**src/rtl/arith_pkg.sv**
```systemverilog
// Shared definitions for the multi-cycle arithmetic unit.
//   - ARITH_ADD/SUB/MUL/DIV : alu_fun opcode values driven by the ALU decoder
//   - arith_state_e         : control FSM encoding (ST_IDLE, ST_DIV, ST_DONE)
package arith_pkg;

    localparam logic [1:0] ARITH_ADD = 2'b00;
    localparam logic [1:0] ARITH_SUB = 2'b01;
    localparam logic [1:0] ARITH_MUL = 2'b10;
    localparam logic [1:0] ARITH_DIV = 2'b11;

    typedef enum logic [1:0] {
        ST_IDLE = 2'd0,
        ST_DIV  = 2'd1,
        ST_DONE = 2'd2
    } arith_state_e;

endpackage

```
**src/rtl/arith_unit_mc_if.sv**
```systemverilog
// Request/result bundle between the ALU decoder and arith_unit_mc.
//   arith_enable, alu_fun, A, B : request (master -> unit)
//   arith_ready                 : unit can take a request this cycle
//   arith_out, arith_hi         : low / high result words
//   carry_out, div_zero         : status, held between result pulses
//   arith_flag                  : one-cycle result-valid pulse
// master: the requester (ALU decoder). slave: the arithmetic unit.
interface arith_unit_mc_if #(
    parameter int Width = 16
);
    logic             arith_enable;
    logic [1:0]       alu_fun;
    logic [Width-1:0] A;
    logic [Width-1:0] B;
    logic             arith_ready;
    logic [Width-1:0] arith_out;
    logic [Width-1:0] arith_hi;
    logic             carry_out;
    logic             div_zero;
    logic             arith_flag;

    modport master (
        output arith_enable, alu_fun, A, B,
        input  arith_ready, arith_out, arith_hi, carry_out, div_zero, arith_flag
    );

    modport slave (
        input  arith_enable, alu_fun, A, B,
        output arith_ready, arith_out, arith_hi, carry_out, div_zero, arith_flag
    );
endinterface

```
**src/rtl/arith_div_seq.sv**
```systemverilog
// Iterative restoring divider, one quotient bit per clock.
// Ports:
//   clk, rst_n      : clock, asynchronous active-low reset
//   start           : load dividend/divisor and begin Width iterations
//   dividend,divisor: unsigned operands, sampled only on start
//   busy            : iterations in progress
//   done            : high during the cycle whose edge performs the last iteration
//   quo, rem        : result of the iteration performed at the coming edge;
//                     equal to the final quotient/remainder while done is high
// The caller must not assert start with divisor == 0.
module arith_div_seq #(
    parameter int Width = 16
) (
    input  logic             clk,
    input  logic             rst_n,
    input  logic             start,
    input  logic [Width-1:0] dividend,
    input  logic [Width-1:0] divisor,
    output logic             busy,
    output logic             done,
    output logic [Width-1:0] quo,
    output logic [Width-1:0] rem
);
    localparam int CNT_W = $clog2(Width + 1);

    logic [Width-1:0] quo_q, rem_q, div_q;
    logic [CNT_W-1:0] cnt_q;
    logic             busy_q;

    logic [Width:0]   shifted;
    logic             fits;
    logic [Width-1:0] quo_nxt, rem_nxt;

    // {rem,quo} shifted left by one; the partial remainder needs one extra
    // bit before the trial subtraction, the result always fits in Width.
    always_comb begin
        shifted = {rem_q, quo_q[Width-1]};
        fits    = (shifted >= {1'b0, div_q});
        rem_nxt = fits ? Width'(shifted - {1'b0, div_q}) : shifted[Width-1:0];
        quo_nxt = {quo_q[Width-2:0], fits};
    end

    // Step outputs are exposed combinationally so the caller can register the
    // final result on the same edge as the last iteration.
    assign quo  = quo_nxt;
    assign rem  = rem_nxt;
    assign busy = busy_q;
    assign done = busy_q && (cnt_q == CNT_W'(1));

    always_ff @(posedge clk or negedge rst_n) begin
        if (!rst_n) begin
            quo_q  <= '0;
            rem_q  <= '0;
            div_q  <= '0;
            cnt_q  <= '0;
            busy_q <= 1'b0;
        end else if (start) begin
            quo_q  <= dividend;
            rem_q  <= '0;
            div_q  <= divisor;
            cnt_q  <= CNT_W'(Width);
            busy_q <= 1'b1;
        end else if (busy_q) begin
            quo_q <= quo_nxt;
            rem_q <= rem_nxt;
            cnt_q <= cnt_q - CNT_W'(1);
            if (cnt_q == CNT_W'(1))
                busy_q <= 1'b0;
        end
    end

endmodule

```
**src/rtl/arith_unit_mc.sv**
```systemverilog
// Multi-cycle arithmetic unit: add/sub/mul in one cycle, iterative div.
// Ports:
//   CLK  : clock, rising edge
//   RST  : asynchronous active-low reset
//   bus  : arith_unit_mc_if.slave (request, ready, results, flag)
// Results are registered; arith_flag pulses one cycle when they change.
// add/sub/mul: flag the cycle after accept, unit stays ready every cycle.
// div: ready drops for Width cycles, flag in the following (DONE) cycle,
//      where a new request may already be accepted. Div by zero returns
//      all ones / A with div_zero, with single-cycle latency.
// Build option: define ARITH_SAT_EN to saturate add/sub/mul results
// instead of wrapping; carry_out and arith_hi still report the true values.
module arith_unit_mc
    import arith_pkg::*;
#(
    parameter int Width = 16
) (
    input  logic           CLK,
    input  logic           RST,
    arith_unit_mc_if.slave bus
);

    arith_state_e     state;
    logic             ready_q, flag_q, carry_q, dz_q;
    logic [Width-1:0] out_q, hi_q;

    logic [Width:0]     sum, diff;
    logic [2*Width-1:0] prod;
    logic [Width-1:0]   op_lo, op_hi;
    logic               op_c;

    logic             accept, b_zero, start_div;
    logic             div_busy, div_done;
    logic [Width-1:0] div_quo, div_rem;

    assign accept    = bus.arith_enable & ready_q;
    assign b_zero    = (bus.B == '0);
    assign start_div = accept && (bus.alu_fun == ARITH_DIV) && !b_zero;

    // Single-cycle ops. The extra sum/diff bit is the carry / borrow.
    always_comb begin
        sum   = {1'b0, bus.A} + {1'b0, bus.B};
        diff  = {1'b0, bus.A} - {1'b0, bus.B};
        prod  = {{Width{1'b0}}, bus.A} * {{Width{1'b0}}, bus.B};
        op_lo = '0;
        op_hi = '0;
        op_c  = 1'b0;
        case (bus.alu_fun)
            ARITH_ADD: begin
                op_lo = sum[Width-1:0];
                op_c  = sum[Width];
`ifdef ARITH_SAT_EN
                if (sum[Width]) op_lo = '1;
`endif
            end
            ARITH_SUB: begin
                op_lo = diff[Width-1:0];
                op_c  = diff[Width];
`ifdef ARITH_SAT_EN
                if (diff[Width]) op_lo = '0;
`endif
            end
            ARITH_MUL: begin
                op_lo = prod[Width-1:0];
                op_hi = prod[2*Width-1:Width];
`ifdef ARITH_SAT_EN
                if (prod[2*Width-1:Width] != '0) op_lo = '1;
`endif
            end
            default: ;
        endcase
    end

    arith_div_seq #(.Width(Width)) u_div (
        .clk      (CLK),
        .rst_n    (RST),
        .start    (start_div),
        .dividend (bus.A),
        .divisor  (bus.B),
        .busy     (div_busy),
        .done     (div_done),
        .quo      (div_quo),
        .rem      (div_rem)
    );

    always_ff @(posedge CLK or negedge RST) begin
        if (!RST) begin
            state   <= ST_IDLE;
            ready_q <= 1'b1;
            flag_q  <= 1'b0;
            out_q   <= '0;
            hi_q    <= '0;
            carry_q <= 1'b0;
            dz_q    <= 1'b0;
        end else begin
            case (state)
                // DONE only differs from IDLE in that the div flag is up.
                ST_IDLE, ST_DONE: begin
                    flag_q <= 1'b0;
                    state  <= ST_IDLE;
                    if (accept) begin
                        if (bus.alu_fun != ARITH_DIV) begin
                            out_q   <= op_lo;
                            hi_q    <= op_hi;
                            carry_q <= op_c;
                            dz_q    <= 1'b0;
                            flag_q  <= 1'b1;
                        end else if (b_zero) begin
                            out_q   <= '1;
                            hi_q    <= bus.A;
                            carry_q <= 1'b0;
                            dz_q    <= 1'b1;
                            flag_q  <= 1'b1;
                        end else begin
                            ready_q <= 1'b0;
                            state   <= ST_DIV;
                        end
                    end
                end
                ST_DIV: begin
                    flag_q <= 1'b0;
                    if (div_done) begin
                        out_q   <= div_quo;
                        hi_q    <= div_rem;
                        carry_q <= 1'b0;
                        dz_q    <= 1'b0;
                        flag_q  <= 1'b1;
                        ready_q <= 1'b1;
                        state   <= ST_DONE;
                    end else if (!div_busy) begin
                        // divider lost its operation: recover without a pulse
                        ready_q <= 1'b1;
                        state   <= ST_IDLE;
                    end
                end
                default: begin
                    flag_q  <= 1'b0;
                    ready_q <= 1'b1;
                    state   <= ST_IDLE;
                end
            endcase
        end
    end

    assign bus.arith_ready = ready_q;
    assign bus.arith_out   = out_q;
    assign bus.arith_hi    = hi_q;
    assign bus.carry_out   = carry_q;
    assign bus.div_zero    = dz_q;
    assign bus.arith_flag  = flag_q;

endmodule

```
**src/flat_wrapper.sv**
```systemverilog
// flat-port wrapper written by rule: the top's interface ports become plain ports
module arith_unit_mc_flat import arith_pkg::*;
#(
    parameter int Width = 16
)
  (CLK, RST, bus_arith_enable, bus_alu_fun, bus_A, bus_B, bus_arith_ready, bus_arith_out, bus_arith_hi, bus_carry_out, bus_div_zero, bus_arith_flag);
  arith_unit_mc_if #(.Width(Width)) bus_i ();
  input  logic CLK;
  input  logic RST;
  input wire logic [$bits(bus_i.arith_enable)-1:0] bus_arith_enable;
  input wire logic [$bits(bus_i.alu_fun)-1:0] bus_alu_fun;
  input wire logic [$bits(bus_i.A)-1:0] bus_A;
  input wire logic [$bits(bus_i.B)-1:0] bus_B;
  output wire logic [$bits(bus_i.arith_ready)-1:0] bus_arith_ready;
  output wire logic [$bits(bus_i.arith_out)-1:0] bus_arith_out;
  output wire logic [$bits(bus_i.arith_hi)-1:0] bus_arith_hi;
  output wire logic [$bits(bus_i.carry_out)-1:0] bus_carry_out;
  output wire logic [$bits(bus_i.div_zero)-1:0] bus_div_zero;
  output wire logic [$bits(bus_i.arith_flag)-1:0] bus_arith_flag;
  assign bus_i.arith_enable = bus_arith_enable;
  assign bus_i.alu_fun = bus_alu_fun;
  assign bus_i.A = bus_A;
  assign bus_i.B = bus_B;
  assign bus_arith_ready = bus_i.arith_ready;
  assign bus_arith_out = bus_i.arith_out;
  assign bus_arith_hi = bus_i.arith_hi;
  assign bus_carry_out = bus_i.carry_out;
  assign bus_div_zero = bus_i.div_zero;
  assign bus_arith_flag = bus_i.arith_flag;
  arith_unit_mc #(.Width(Width)) u_core (.CLK(CLK), .RST(RST), .bus(bus_i));
endmodule
```
**config.mk**
```make
export PLATFORM = ihp-sg13g2
export DESIGN_NAME = arith_unit_mc_flat
export DESIGN_NICKNAME = d
export VERILOG_FILES = /design/src/rtl/arith_pkg.sv /design/src/rtl/arith_unit_mc_if.sv /design/src/rtl/arith_div_seq.sv /design/src/rtl/arith_unit_mc.sv /design/src/flat_wrapper.sv
export SDC_FILE = /design/constraint.sdc
export NUM_CORES = 1
export LEC_CHECK = 0
export BUFFER_PORTS_ARGS = -buffer_cell sg13g2_buf_2
export CORE_MARGIN = 22
export CORE_UTILIZATION = 50
export DETAILED_ROUTE_END_ITERATION = 10
export GPL_TIMING_DRIVEN = 0
export PLACE_DENSITY = 0.64
export SLEW_MARGIN = 15
export SYNTH_ARGS = -nofsm -noshare
export SYNTH_HDL_FRONTEND = slang
export SYNTH_SLANG_ARGS = --single-unit
```
**constraint.sdc**
```tcl
create_clock -name CLK -period 4.2 [get_ports CLK]
set_input_delay 0 -clock CLK [delete_from_list [all_inputs] [get_ports CLK]]
set_output_delay 0 -clock CLK [all_outputs]
set_load 0.05 [all_outputs]
```
==> flow_metrics.env, run 1 <==
export IMPL_run_status="finished, final reports clean"
export IMPL_floorplan_initialDensity=0.502
export IMPL_finalCritPeriodShare=0.934
export IMPL_setup_worst_path_class="in2reg"
export IMPL_power_sequential_fraction=0.174
export IMPL_syn_area_per_cell_um2=11.4
export IMPL_crit_path_start_kind="primary input"
export IMPL_grt_pass1_vias=19500
export IMPL_hold_violations=0
export IMPL_die_width_um=302
export IMPL_sw_frac_of_total=0.487
export IMPL_detailroute_wirelength_metal3_mm=38.3
export IMPL_final_max_slew_viol_count=0
export IMPL_p_sw_mw=5.44
export IMPL_worstPathMaxFanout=8
export IMPL_dr_pass1_iters=5
export IMPL_remaining_drc_errors=0
export IMPL_worst_endpoint_arrival_ps=4060
export IMPL_pwr_density_cell_nw_per_um2=308
export IMPL_cellLeakagePower_nw=2040
export IMPL_layout_commonest_cell="sg13g2_nand2_1"
export IMPL_max_h_tree_level=4
export IMPL_antennaDiodeCount=0
export IMPL_setup_viol_count_final=0
export IMPL_grt_max_degree=9
export IMPL_clock_latency_ps=290
export IMPL_row_count=68
export IMPL_dieArea_um2=91100
export IMPL_taps=0
export IMPL_max_freq_ghz=0.255
export IMPL_worst_endpoint_required_ps=4340
export IMPL_tritoncts_clock_tree="done"
export IMPL_dr_first_iter_drc_count=1773
export IMPL_area_growth_synth_to_final_pct=9.18
export IMPL_share_of_synthesized_area_occupied_by_flip_flops_and_latches=0.136
export IMPL_grt_first_pass_wirelength_mm=138
export IMPL_clock_sink_count=92
export IMPL_drt_vias_per_instance=6.67
export IMPL_clock_skew_final_ps=5.11
export IMPL_hold_ws_ps=82.5
export IMPL_ys_types=36
export IMPL_routed_via_count=21400
export IMPL_routed_wire_length_per_instance_um=29.1
export IMPL_cp_slowest_cell="sg13g2_a221oi_1"
export IMPL_grt_use_total=0.131
export IMPL_clockPowerShare=0.077
export IMPL_floorplan_core_area_um2=66100
export IMPL_final_nets=3245
export IMPL_final_layout_size_suffix_gt1_frac=0.0860
export IMPL_post_layout_nonfiller_instances=3210
export IMPL_max_slew_margin=0.853
export IMPL_maxCapViolations=0
export IMPL_die_height_um=302
export IMPL_buffer_ports_inserted=42
export IMPL_yosysWarnings=1
export IMPL_critPathMostFrequentCell="sg13g2_buf_8"
export IMPL_worst_path_dominant_cell_family="buffers and inverters"
export IMPL_cp_end_kind="register"
export IMPL_place_detailed_instances=3123
export IMPL_clk_pin_slew_ps=30
export IMPL_gp_congestion=0.492
export IMPL_clock_path_buffers=3
export IMPL_antenna_found_initial=0
export IMPL_mappedNetlistNets=2958
export IMPL_peakVddDrop_uv=10100
export IMPL_routed_wl_metal4_mm=10.2
export IMPL_max_slew_worst_pin_slew_ps=369
export IMPL_synth_area_um2=33200
export IMPL_synth_ff_latch_count=92
export IMPL_total_cts_buffers=25
export IMPL_most_common_layout_cells="496 x sg13g2_nand2_1, 349 x sg13g2_xnor2_1, 336 x sg13g2_buf_1"
export IMPL_gr_total_overflow=0
export IMPL_clock_root_buffer="sg13g2_buf_8"
export IMPL_wirelength_metal2_mm=44.8
export IMPL_worst_min_delay_path_class="in2reg"
export IMPL_share_comb_of_total_power=0.749
export IMPL_internal_power_mw=5.74
export IMPL_cp_num_buf_inv=11
export IMPL_detail_route_wirelength_mm=93.5
export IMPL_final_min_clock_period_ps=3920
export IMPL_post_synth_inst_count=2921
export IMPL_hpwl_mm=78.6
export IMPL_drv_fanout=0
export IMPL_timing_critical_path_slowest_cell_delay_ps=290
export IMPL_floorplan_io_pins=73
export IMPL_antenna_violating_nets_post_route=0
cell usage after synthesis:
cell	instances	share of area
sg13g2_a21o_1	63	0.024
sg13g2_a21o_2	1	0.00044
sg13g2_a21oi_1	194	0.053
sg13g2_a21oi_2	3	0.0013
sg13g2_a221oi_1	52	0.023
sg13g2_a22oi_1	75	0.024
sg13g2_and2_1	87	0.024
sg13g2_and3_1	18	0.0069
sg13g2_and4_1	8	0.0035
sg13g2_buf_1	185	0.040
sg13g2_buf_16	5	0.0068
sg13g2_buf_2	52	0.014
sg13g2_buf_4	21	0.0092
sg13g2_buf_8	38	0.027
sg13g2_dfrbpq_1	92	0.14
sg13g2_inv_1	81	0.013
sg13g2_mux2_1	47	0.026
sg13g2_nand2_1	500	0.11
sg13g2_nand2_2	2	0.00066
sg13g2_nand2b_1	76	0.021
sg13g2_nand3_1	71	0.019
sg13g2_nand3b_1	17	0.0065
sg13g2_nand4_1	57	0.019
sg13g2_nor2_1	191	0.042
sg13g2_nor2b_1	41	0.011
sg13g2_nor2b_2	1	0.00038
sg13g2_nor3_1	34	0.0093
sg13g2_nor4_1	16	0.0052
sg13g2_nor4_2	1	0.00066
sg13g2_o21ai_1	320	0.087
sg13g2_or2_1	77	0.021
sg13g2_or3_1	11	0.0042
sg13g2_or4_1	3	0.0013
sg13g2_or4_2	1	0.00049
sg13g2_xnor2_1	349	0.15
sg13g2_xor2_1	131	0.057
sequential cells by signal (all words and copies together), names as in the netlist:
name / cells
u_core.u_div.div_q: 16
u_core.state: 2
u_core.bus.arith_out: 16
u_core.bus.carry_out: 1
u_core.bus.arith_flag: 1
u_core.bus.arith_ready: 1
u_core.bus.div_zero: 1
u_core.u_div.busy: 1
u_core.u_div.rem_q: 16
u_core.u_div.cnt_q: 5
u_core.u_div.quo_q: 16
u_core.bus.arith_hi: 16
per-layer routing:
metal   track usage  share of wire
Metal2        0.333           0.48
Metal3        0.190           0.41
Metal4       0.0200           0.11
Metal5            0         0.0022
cell type report:
| class | instances | area (um^2) |
|---|---|---|
| fill | 3994 | 29900 |
| multi-input combinational | 2447 | 25100 |
| sequential | 92 | 4510 |
| buffer | 301 | 3250 |
| timing repair buffer | 260 | 2170 |
| clock buffer | 25 | 764 |
| inverter | 81 | 443 |
| clock inverter | 4 | 21.8 |
worst reg2reg max path, stage delays in order, from the launching register on:
cell and delay, ps:
sg13g2_dfrbpq_1 210, sg13g2_nor2b_1 90, sg13g2_a21oi_1 100, sg13g2_a221oi_1 80, sg13g2_o21ai_1 180, sg13g2_o21ai_1 120
sg13g2_a21oi_1 130, sg13g2_a21oi_1 120, sg13g2_o21ai_1 110, sg13g2_buf_1 140, sg13g2_a221oi_1 70, sg13g2_nor3_1 200
sg13g2_o21ai_1 150, sg13g2_o21ai_1 170, sg13g2_o21ai_1 120, sg13g2_a21oi_1 150, sg13g2_a21oi_1 120, sg13g2_nor2_1 130
sg13g2_nor2_1 60, sg13g2_o21ai_1 100, sg13g2_buf_1 210, sg13g2_buf_1 140, sg13g2_buf_1 230, sg13g2_nand2_1 100
sg13g2_xor2_1 130, sg13g2_o21ai_1 110, sg13g2_mux2_1 110
repair_timing:
| action | in CTS | in global routing |
|---|---|---|
| setup buffers | 13 | 44 |
| endpoints found under the setup margin | 15 | 17 |
| hold buffers | 1 | 0 |
| pin swaps | 9 | 49 |
| gates resized for setup | 15 | 67 |
| endpoints found under the hold margin | 1 | 0 |
per-stage QoR:
stage	total power [mW]	area, um^2	utilization	worst slack [ps]	TNS [ps]
finish	11.2	36300	0.549	276	0
global route	12.1	36300	0.549	-46.4	-170
CTS	11.0	35700	0.540	7.83	0
detailed placement	10.1	34800	0.526	-858	-10100
global placement	9.75	33600	0.508	-171	-611
floorplan	7.86	33200	-	1000	0
logic make-up (layout without fill, tap and decap cells):
kind of cell,count (synthesis),after routing,share of synthesized area
compound gates,708,708,0.213
xor+xnor,480,480,0.210
buf+inv,382,671,0.111
flops,92,92,0.136
mux,47,47,0.0257
simple gates,1212,1212,0.305
path summary, 6_finish.rpt:
kind / startpoint / to / slack (ps) / depth (start not counted)
max: bus_A[2] / u_core.bus.arith_hi[11]$_DFFE_PN0P_ / 280 / 33
min: bus_A[3] / u_core.u_div.quo_q[3]$_DFFE_PN0P_ / 80 / 4
min reg2reg: u_core.bus.arith_out[3]$_DFFE_PN0P_ / u_core.bus.arith_out[3]$_DFFE_PN0P_ / 280 / 2
max reg2reg: u_core.u_div.div_q[0]$_DFFE_PN0P_ / u_core.bus.arith_hi[4]$_DFFE_PN0P_ / 500 / 26
min in group asynchronous: RST / u_core.u_div.quo_q[7]$_DFFE_PN0P_ / 230 / 3
max in group asynchronous: RST / u_core.bus.arith_hi[3]$_DFFE_PN0P_ / 3390 / 5
power groups by stage:
stage | combinational (mW) | clock (mW) | sequential (mW)
after floorplan | 5.70 | 0 | 2.15
after global placement | 7.81 | 0 | 1.95
after detailed placement | 8.10 | 0 | 1.95
after CTS | 8.20 | 0.859 | 1.95
after global routing | 9.25 | 0.895 | 1.97
final | 8.38 | 0.862 | 1.95
No activity file was read; power rests on OpenSTA's default activity.
==> run 2, diff against run 1 <==
--- a/config.mk
+++ b/config.mk
@@ -6,12 +6,12 @@
 export NUM_CORES = 1
 export LEC_CHECK = 0
 export BUFFER_PORTS_ARGS = -buffer_cell sg13g2_buf_2
-export CORE_MARGIN = 22
-export CORE_UTILIZATION = 50
+export CORE_UTILIZATION = 60
 export DETAILED_ROUTE_END_ITERATION = 10
 export GPL_TIMING_DRIVEN = 0
-export PLACE_DENSITY = 0.64
+export PLACE_DENSITY = 0.75
 export SLEW_MARGIN = 15
 export SYNTH_ARGS = -nofsm -noshare
 export SYNTH_HDL_FRONTEND = slang
+export SYNTH_HIERARCHICAL = 1
 export SYNTH_SLANG_ARGS = --single-unit
==> run 2 against run 1 <==
Net effect: the flow now finishes with violations (fanout limit); flip-flop and latch count is the same; global-route usage grew 3.6 points; non-clock buffer count grew 119; combinational power grew 3.1%; via count grew 9.3%; critical path depth grew 7; routed wire length grew 7.8%; clock skew is essentially flat; clock power grew 1%; highest routed layer unchanged.
==> flow_metrics.env, run 2 <==
export IMPL_total_cts_buffers=17
export IMPL_placement_cell_area_um2=36200
export IMPL_gp_congestion=0.542
export IMPL_rsz_0062_raised_after_global_routing="yes"
export IMPL_place_worst_setup_slack_ps=-1070
export IMPL_area_growth_synth_to_final_pct=13.9
export IMPL_antennaDiodeCount=0
export IMPL_maxCapViolations=0
export IMPL_drv_fanout=1
export IMPL_power_sequential_fraction=0.165
export IMPL_critPathLaunch="bus_B[6]"
export IMPL_tritoncts_clock_tree="done"
export IMPL_p_sw_mw=5.60
export IMPL_r2r_setup_slack_ps=1180
export IMPL_dr_pass1_iters=5
export IMPL_worst_endpoint_arrival_ps=4230
export IMPL_drt_vias_per_instance=6.81
export IMPL_synth_most_common_cell="sg13g2_nand2_1"
export IMPL_setup_worst_path_class="in2reg"
export IMPL_hold_ws_ps=61.6
export IMPL_synthTopCellsByArea="sg13g2_xnor2_1 15%, sg13g2_dfrbpq_1 13%, sg13g2_nand2_1 9.8%"
export IMPL_antenna_found_initial=0
export IMPL_worst_endpoint_required_ps=4370
export IMPL_yosysWarnings=5
export IMPL_die_width_um=274
export IMPL_final_nets=3469
export IMPL_routed_wire_length_per_instance_um=29.3
export IMPL_yosysTopAreaCellShare=0.149
export IMPL_crit_path_start_kind="primary input"
export IMPL_floorplan_initialDensity=0.614
export IMPL_cp_slowest_cell="sg13g2_xor2_1"
export IMPL_dominant_cell_type_by_area_after_synthesis="sg13g2_xnor2_1"
export IMPL_internal_power_mw=5.79
export IMPL_final_layout_size_suffix_gt1_frac=0.108
export IMPL_max_slew_worst_pin_slew_ps=363
export IMPL_power_mw=11.4
export IMPL_share_comb_of_total_power=0.758
export IMPL_stdcell_area_um2=39100
export IMPL_remaining_drc_errors=0
export IMPL_max_slew_margin=0.855
export IMPL_critical_path_reg2reg_endpoint="u_core/bus.arith_hi[7]$_DFFE_PN0P_"
export IMPL_mappedNetlistNets=3066
export IMPL_clock_root_buffer="sg13g2_buf_8"
export IMPL_gr_total_overflow=0
export IMPL_taps=0
export IMPL_ys_types=44
export IMPL_final_max_slew_viol_count=0
export IMPL_worst_path_dominant_cell_family="buffers and inverters"
export IMPL_buffer_ports_inserted=70
export IMPL_max_h_tree_level=4
export IMPL_cellLeakagePower_nw=1280
export IMPL_r2r_worst_path_cells=18
export IMPL_worstPathMaxFanout=8
export IMPL_violated_checks="fanout limit"
export IMPL_cp_num_cells=40
export IMPL_clock_path_buffers=2
export IMPL_filler_instances=2948
export IMPL_grt_pass1_vias=20900
export IMPL_layout_commonest_cell="sg13g2_nand2_1"
export IMPL_dr_first_iter_drc_count=2508
export IMPL_antenna_violating_nets_post_route=0
export IMPL_run_status="finished with violations"
export IMPL_worst_min_delay_path_class="in2reg"
export IMPL_cp_end_kind="register"
export IMPL_critPathMostFrequentCell="sg13g2_buf_1"
export IMPL_clk_pin_slew_ps=30
export IMPL_most_common_layout_cells="459 x sg13g2_nand2_1, 364 x sg13g2_buf_1, 352 x sg13g2_xnor2_1"
export IMPL_grt_first_pass_wirelength_mm=148
export IMPL_floorplan_io_pins=73
export IMPL_dieArea_um2=75200
export IMPL_grt_max_degree=17
export IMPL_hold_violations=0
export IMPL_clock_latency_ps=300
export IMPL_synth_ff_latch_count=92
export IMPL_syn_area_per_cell_um2=11.3
export IMPL_max_freq_ghz=0.246
export IMPL_post_synth_inst_count=3029
export IMPL_dominantRegCellSynth="sg13g2_dfrbpq_1"
export IMPL_floorplan_core_area_um2=55900
export IMPL_synth_area_um2=34300
export IMPL_sw_frac_of_total=0.491
export IMPL_row_count=62
export IMPL_post_route_worst_setup_slack_ps=138
export IMPL_timing_critical_path_slowest_cell_delay_ps=280
export IMPL_grt_use_total=0.167
export IMPL_synth_top_cells_by_count="463 x sg13g2_nand2_1, 352 x sg13g2_xnor2_1, 308 x sg13g2_o21ai_1"
export IMPL_clock_skew_final_ps=5.17
export IMPL_worst_r2r_startpoint="u_core/u_div/div_q[14]$_DFFE_PN0P_"
export IMPL_finalCritPeriodShare=0.967
export IMPL_final_min_clock_period_ps=4060
export IMPL_final_core_utilization=0.700
export IMPL_setup_viol_count_final=0
export IMPL_clockPowerShare=0.077
export IMPL_cp_num_buf_inv=23
export IMPL_detail_route_wirelength_mm=101
export IMPL_end_point_of_the_critical_path="u_core/bus.arith_out[13]$_DFFE_PN0P_"
export IMPL_die_height_um=274
export IMPL_routed_via_count=23400
export IMPL_hpwl_mm=82.8
export IMPL_clock_sink_count=92
export IMPL_peakVddDrop_uv=19500
export IMPL_pwr_density_cell_nw_per_um2=291
export IMPL_share_of_synthesized_area_occupied_by_flip_flops_and_latches=0.131
-- run 2: power groups by stage --
stage / logic (mW) / registers, mW / clock network, mW
after floorplan: 5.66 / 2.06 / 0
after global placement: 7.50 / 1.88 / 0
after detailed placement: 7.84 / 1.88 / 0
after CTS: 8.03 / 1.88 / 0.875
after global routing: 9.32 / 1.91 / 0.907
final: 8.64 / 1.88 / 0.873
-- run 2: cell families after synthesis --
logic type / share of synthesized area
and+or+nand+nor: 0.325
buffers and inverters: 0.113
AOI/OAI and AO/OA: 0.208
muxes: 0.0211
DFF: 0.131
xor gates and xnor gates: 0.201
-- run 2: metal layers --
metal   routed length [um]  track usage
Metal4               13400       0.0233
Metal3               42800        0.259
Metal2               43900        0.402
Metal5                 723            0
-- run 2: repair_timing --
item                                   in CTS  in global routing
hold buffers                               32                  0
pin swaps                                  14                 83
gates resized for setup                    23                147
endpoints found under the hold margin      32                  0
setup buffers                              36                 86
setup endpoints to repair                  14                 14
-- run 2: per-stage QoR --
stage	TNS, ps	cells
finish	0	3434
global route	-253	3434
CTS	0	3354
detailed placement	-11590	3265
global placement	-1380	3099
floorplan	0	3029
-- run 2: worst min path at each step --
stage / startpoint / end / cells after the start
4_1_cts: bus_arith_enable / u_core/bus.div_zero$_DFFE_PN0P_ / 5
2_1_floorplan: RST / u_core/bus.arith_flag$_DFF_PN0_ / 0
6_report: bus_arith_enable / u_core/bus.div_zero$_DFFE_PN0P_ / 5
3_3_place_gp: bus_A[3] / u_core/u_div/quo_q[3]$_DFFE_PN0P_ / 3
5_1_grt: bus_arith_enable / u_core/bus.carry_out$_DFFE_PN0P_ / 5
3_5_place_dp: bus_A[3] / u_core/u_div/quo_q[3]$_DFFE_PN0P_ / 3
-- run 2: area by class of cell --
| type | instances | area, um^2 | share of cell area |
|---|---|---|---|
| Buffer | 290 | 3350 | 0.0857 |
| Clock buffer | 17 | 749 | 0.0192 |
| Clock inverter | 4 | 21.8 | 0.000557 |
| Multi-Input combinational cell | 2534 | 26200 | 0.669 |
| Sequential cell | 92 | 4510 | 0.115 |
| Timing Repair Buffer | 390 | 3720 | 0.0952 |
| Inverter | 107 | 602 | 0.0154 |
-- run 2: worst reg2reg max path, stage by stage (launching register included) --
cell	delay (ps)
sg13g2_dfrbpq_1	170
sg13g2_buf_1	120
sg13g2_buf_1	190
sg13g2_xnor2_1	130
sg13g2_nand4_1	140
sg13g2_nor4_2	270
sg13g2_or2_2	170
sg13g2_a21oi_1	60
sg13g2_or4_1	230
sg13g2_buf_8	90
sg13g2_buf_1	220
sg13g2_inv_8	70
sg13g2_buf_8	80
sg13g2_buf_1	200
sg13g2_nand2_1	110
sg13g2_xnor2_1	160
sg13g2_a22oi_1	230
sg13g2_o21ai_1	140
sg13g2_mux2_1	130
==> run 3, diff against run 2 <==
--- a/config.mk
+++ b/config.mk
@@ -6,10 +6,12 @@
 export NUM_CORES = 1
 export LEC_CHECK = 0
 export BUFFER_PORTS_ARGS = -buffer_cell sg13g2_buf_2
-export CORE_UTILIZATION = 60
+export CAP_MARGIN = 30
+export CORE_UTILIZATION = 31
+export CTS_CLUSTER_SIZE = 5
 export DETAILED_ROUTE_END_ITERATION = 10
 export GPL_TIMING_DRIVEN = 0
-export PLACE_DENSITY = 0.75
+export PLACE_DENSITY = 0.43
 export SLEW_MARGIN = 15
 export SYNTH_ARGS = -nofsm -noshare
 export SYNTH_HDL_FRONTEND = slang
==> run 3 against run 2 <==
Net effect: the run still ends with fanout limit unresolved; routed wire length increased by 16%; via count decreased by 2.3%; sequential power about the same; final area increased by 6.7%; hold slack got worse by 50 ps; maximum frequency increased by 1.7%.
==> flow_metrics.env, run 3 (synthesis results as in run 2) <==
export IMPL_critical_path_reg2reg_endpoint="u_core/bus.arith_hi[0]$_DFFE_PN0P_"
export IMPL_critPathMostFrequentCell="sg13g2_buf_1"
export IMPL_final_core_utilization=0.382
export IMPL_floorplan_initialDensity=0.314
export IMPL_clock_latency_ps=230
export IMPL_antennaDiodeCount=0
export IMPL_drt_vias_per_instance=6.44
export IMPL_post_layout_nonfiller_instances=3551
export IMPL_buffer_ports_inserted=70
export IMPL_dieArea_um2=135000
export IMPL_die_width_um=368
export IMPL_grt_first_pass_wirelength_mm=166
export IMPL_finalCritPeriodShare=0.951
export IMPL_r2r_worst_path_cells=19
export IMPL_most_common_layout_cells="450 x sg13g2_buf_1, 448 x sg13g2_nand2_1, 352 x sg13g2_xnor2_1"
export IMPL_layout_commonest_cell="sg13g2_buf_1"
export IMPL_setup_worst_path_class="in2reg"
export IMPL_internal_power_mw=6.13
export IMPL_dr_pass1_iters=5
export IMPL_timing_critical_path_slowest_cell_delay_ps=260
export IMPL_peakVddDrop_uv=11400
export IMPL_setup_viol_count_final=0
export IMPL_clk_pin_slew_ps=30
export IMPL_cp_end_kind="register"
export IMPL_setup_total_negative_slack_ps=0
export IMPL_place_worst_setup_slack_ps=-1360
export IMPL_cellLeakagePower_nw=4430
export IMPL_sw_frac_of_total=0.495
export IMPL_antenna_found_initial=0
export IMPL_final_layout_size_suffix_gt1_frac=0.125
export IMPL_routed_via_count=22900
export IMPL_cp_slowest_cell="sg13g2_o21ai_1"
export IMPL_final_min_clock_period_ps=3990
export IMPL_clock_root_buffer="sg13g2_buf_16"
export IMPL_worstPathMaxFanout=8
export IMPL_antenna_violating_nets_post_route=0
export IMPL_max_slew_worst_pin_slew_ps=406
export IMPL_worst_endpoint_arrival_ps=4100
export IMPL_max_slew_margin=0.838
export IMPL_gp_congestion=0.497
export IMPL_remaining_drc_errors=0
export IMPL_pwr_density_cell_nw_per_um2=291
export IMPL_routed_wl_metal4_mm=6.43
export IMPL_worst_endpoint_required_ps=4310
export IMPL_max_h_tree_level=4
export IMPL_r2r_setup_slack_ps=1290
export IMPL_violated_checks="fanout limit"
export IMPL_place_detailed_instances=3266
export IMPL_run_status="finished with violations"
export IMPL_global_route_usage_metal3=0.175
export IMPL_worst_min_delay_path_class="in2reg"
export IMPL_row_count=87
export IMPL_grt_use_total=0.108
export IMPL_floorplan_core_area_um2=109000
export IMPL_clock_sink_count=92
export IMPL_floorplan_io_pins=73
export IMPL_dr_first_iter_drc_count=1662
export IMPL_crit_path_start_kind="primary input"
export IMPL_clock_skew_final_ps=15.2
export IMPL_worst_r2r_startpoint="u_core/u_div/div_q[0]$_DFFE_PN0P_"
export IMPL_final_nets=3586
export IMPL_share_comb_of_total_power=0.771
export IMPL_detailroute_wirelength_metal3_mm=52.2
export IMPL_global_route_usage_metal4=0.00551
export IMPL_taps=0
export IMPL_drv_fanout=1
export IMPL_clock_path_buffers=2
export IMPL_grt_pass1_vias=21700
export IMPL_die_height_um=368
export IMPL_max_freq_ghz=0.250
export IMPL_area_growth_synth_to_final_pct=21.5
export IMPL_critPathLaunch="bus_B[5]"
export IMPL_grt_busiest_layer="Metal2"
export IMPL_gr_total_overflow=0
export IMPL_hold_violations=0
export IMPL_tritoncts_clock_tree="done"
export IMPL_end_point_of_the_critical_path="u_core/bus.arith_hi[0]$_DFFE_PN0P_"
export IMPL_wirelength_metal2_mm=57.9
export IMPL_rsz_0062_raised_after_global_routing="yes"
export IMPL_gr_usage_metal2=0.256
export IMPL_post_route_worst_setup_slack_ps=207
export IMPL_routed_wire_length_per_instance_um=32.9
export IMPL_grt_max_degree=17
export IMPL_hpwl_mm=97.4
export IMPL_clockPowerShare=0.074
export IMPL_power_sequential_fraction=0.155
export IMPL_total_cts_buffers=17
export IMPL_maxCapViolations=0
export IMPL_p_sw_mw=6.01
export IMPL_final_max_slew_viol_count=0
export IMPL_detail_route_wirelength_mm=117
## run 3: critical path, delay by kind of cell
kind	cells	cell delay [ps]
muxes	1	140
AOI/OAI and AO/OA	11	1520
xor gates and xnor gates	3	620
and+or+nand+nor	3	340
buffers and inverters	18	1440
## run 3: worst min path at each step
stage,from,endpoint,cells after the start
after global routing,bus_B[12],u_core/u_div/div_q[12]$_DFFE_PN0P_,2
after CTS,bus_A[15],u_core/u_div/quo_q[15]$_DFFE_PN0P_,3
final,bus_B[8],u_core/u_div/div_q[8]$_DFFE_PN0P_,3
after floorplan,RST,u_core/bus.arith_flag$_DFF_PN0_,0
after global placement,bus_A[3],u_core/u_div/quo_q[3]$_DFFE_PN0P_,3
after detailed placement,bus_A[3],u_core/u_div/quo_q[3]$_DFFE_PN0P_,3
## run 3: power by group through the flow
stage / combinational [mW] / clock (mW) / sequential [mW]
after detailed placement: 8.37 / 0 / 1.90
after CTS: 8.90 / 0.901 / 1.89
after global placement: 8.15 / 0 / 1.90
final: 9.36 / 0.894 / 1.89
after floorplan: 5.66 / 0 / 2.06
after global routing: 10.4 / 0.938 / 1.92
## run 3: routing by layer
layer,share of wire,vias up
Metal3,0.45,817
Metal2,0.50,10800
Metal5,0.0031,-
Metal4,0.055,12
Metal1,-,11300
## run 3: layout make-up
type,count,area (um^2)
plain buffers,281,3830
clock buffers,17,771
repair buffers,516,5710
inverters,107,604
flip-flops and latches,92,4510
fillers,7382,67500
multi-input cells,2534,26300
clock inverters,4,21.8
## run 3: repair_timing
action	CTS	global route
resized for setup	162	237
hold buffers	19	3
setup endpoints to repair	18	15
hold endpoints to repair	19	3
setup buffers	131	144
pin swaps	56	146
## run 3: stage by stage
| stage | total power, mW | area [um^2] | hold slack (ps) |
|---|---|---|---|
| 2_1_floorplan | 7.72 | 34300 | 97.0 |
| 3_3_place_gp | 10.1 | 35000 | 194 |
| 3_5_place_dp | 10.3 | 36200 | 195 |
| 4_1_cts | 11.7 | 38900 | 0.887 |
| 5_1_grt | 13.2 | 41700 | 12.6 |
| 6_report | 12.1 | 41700 | 11.8 |
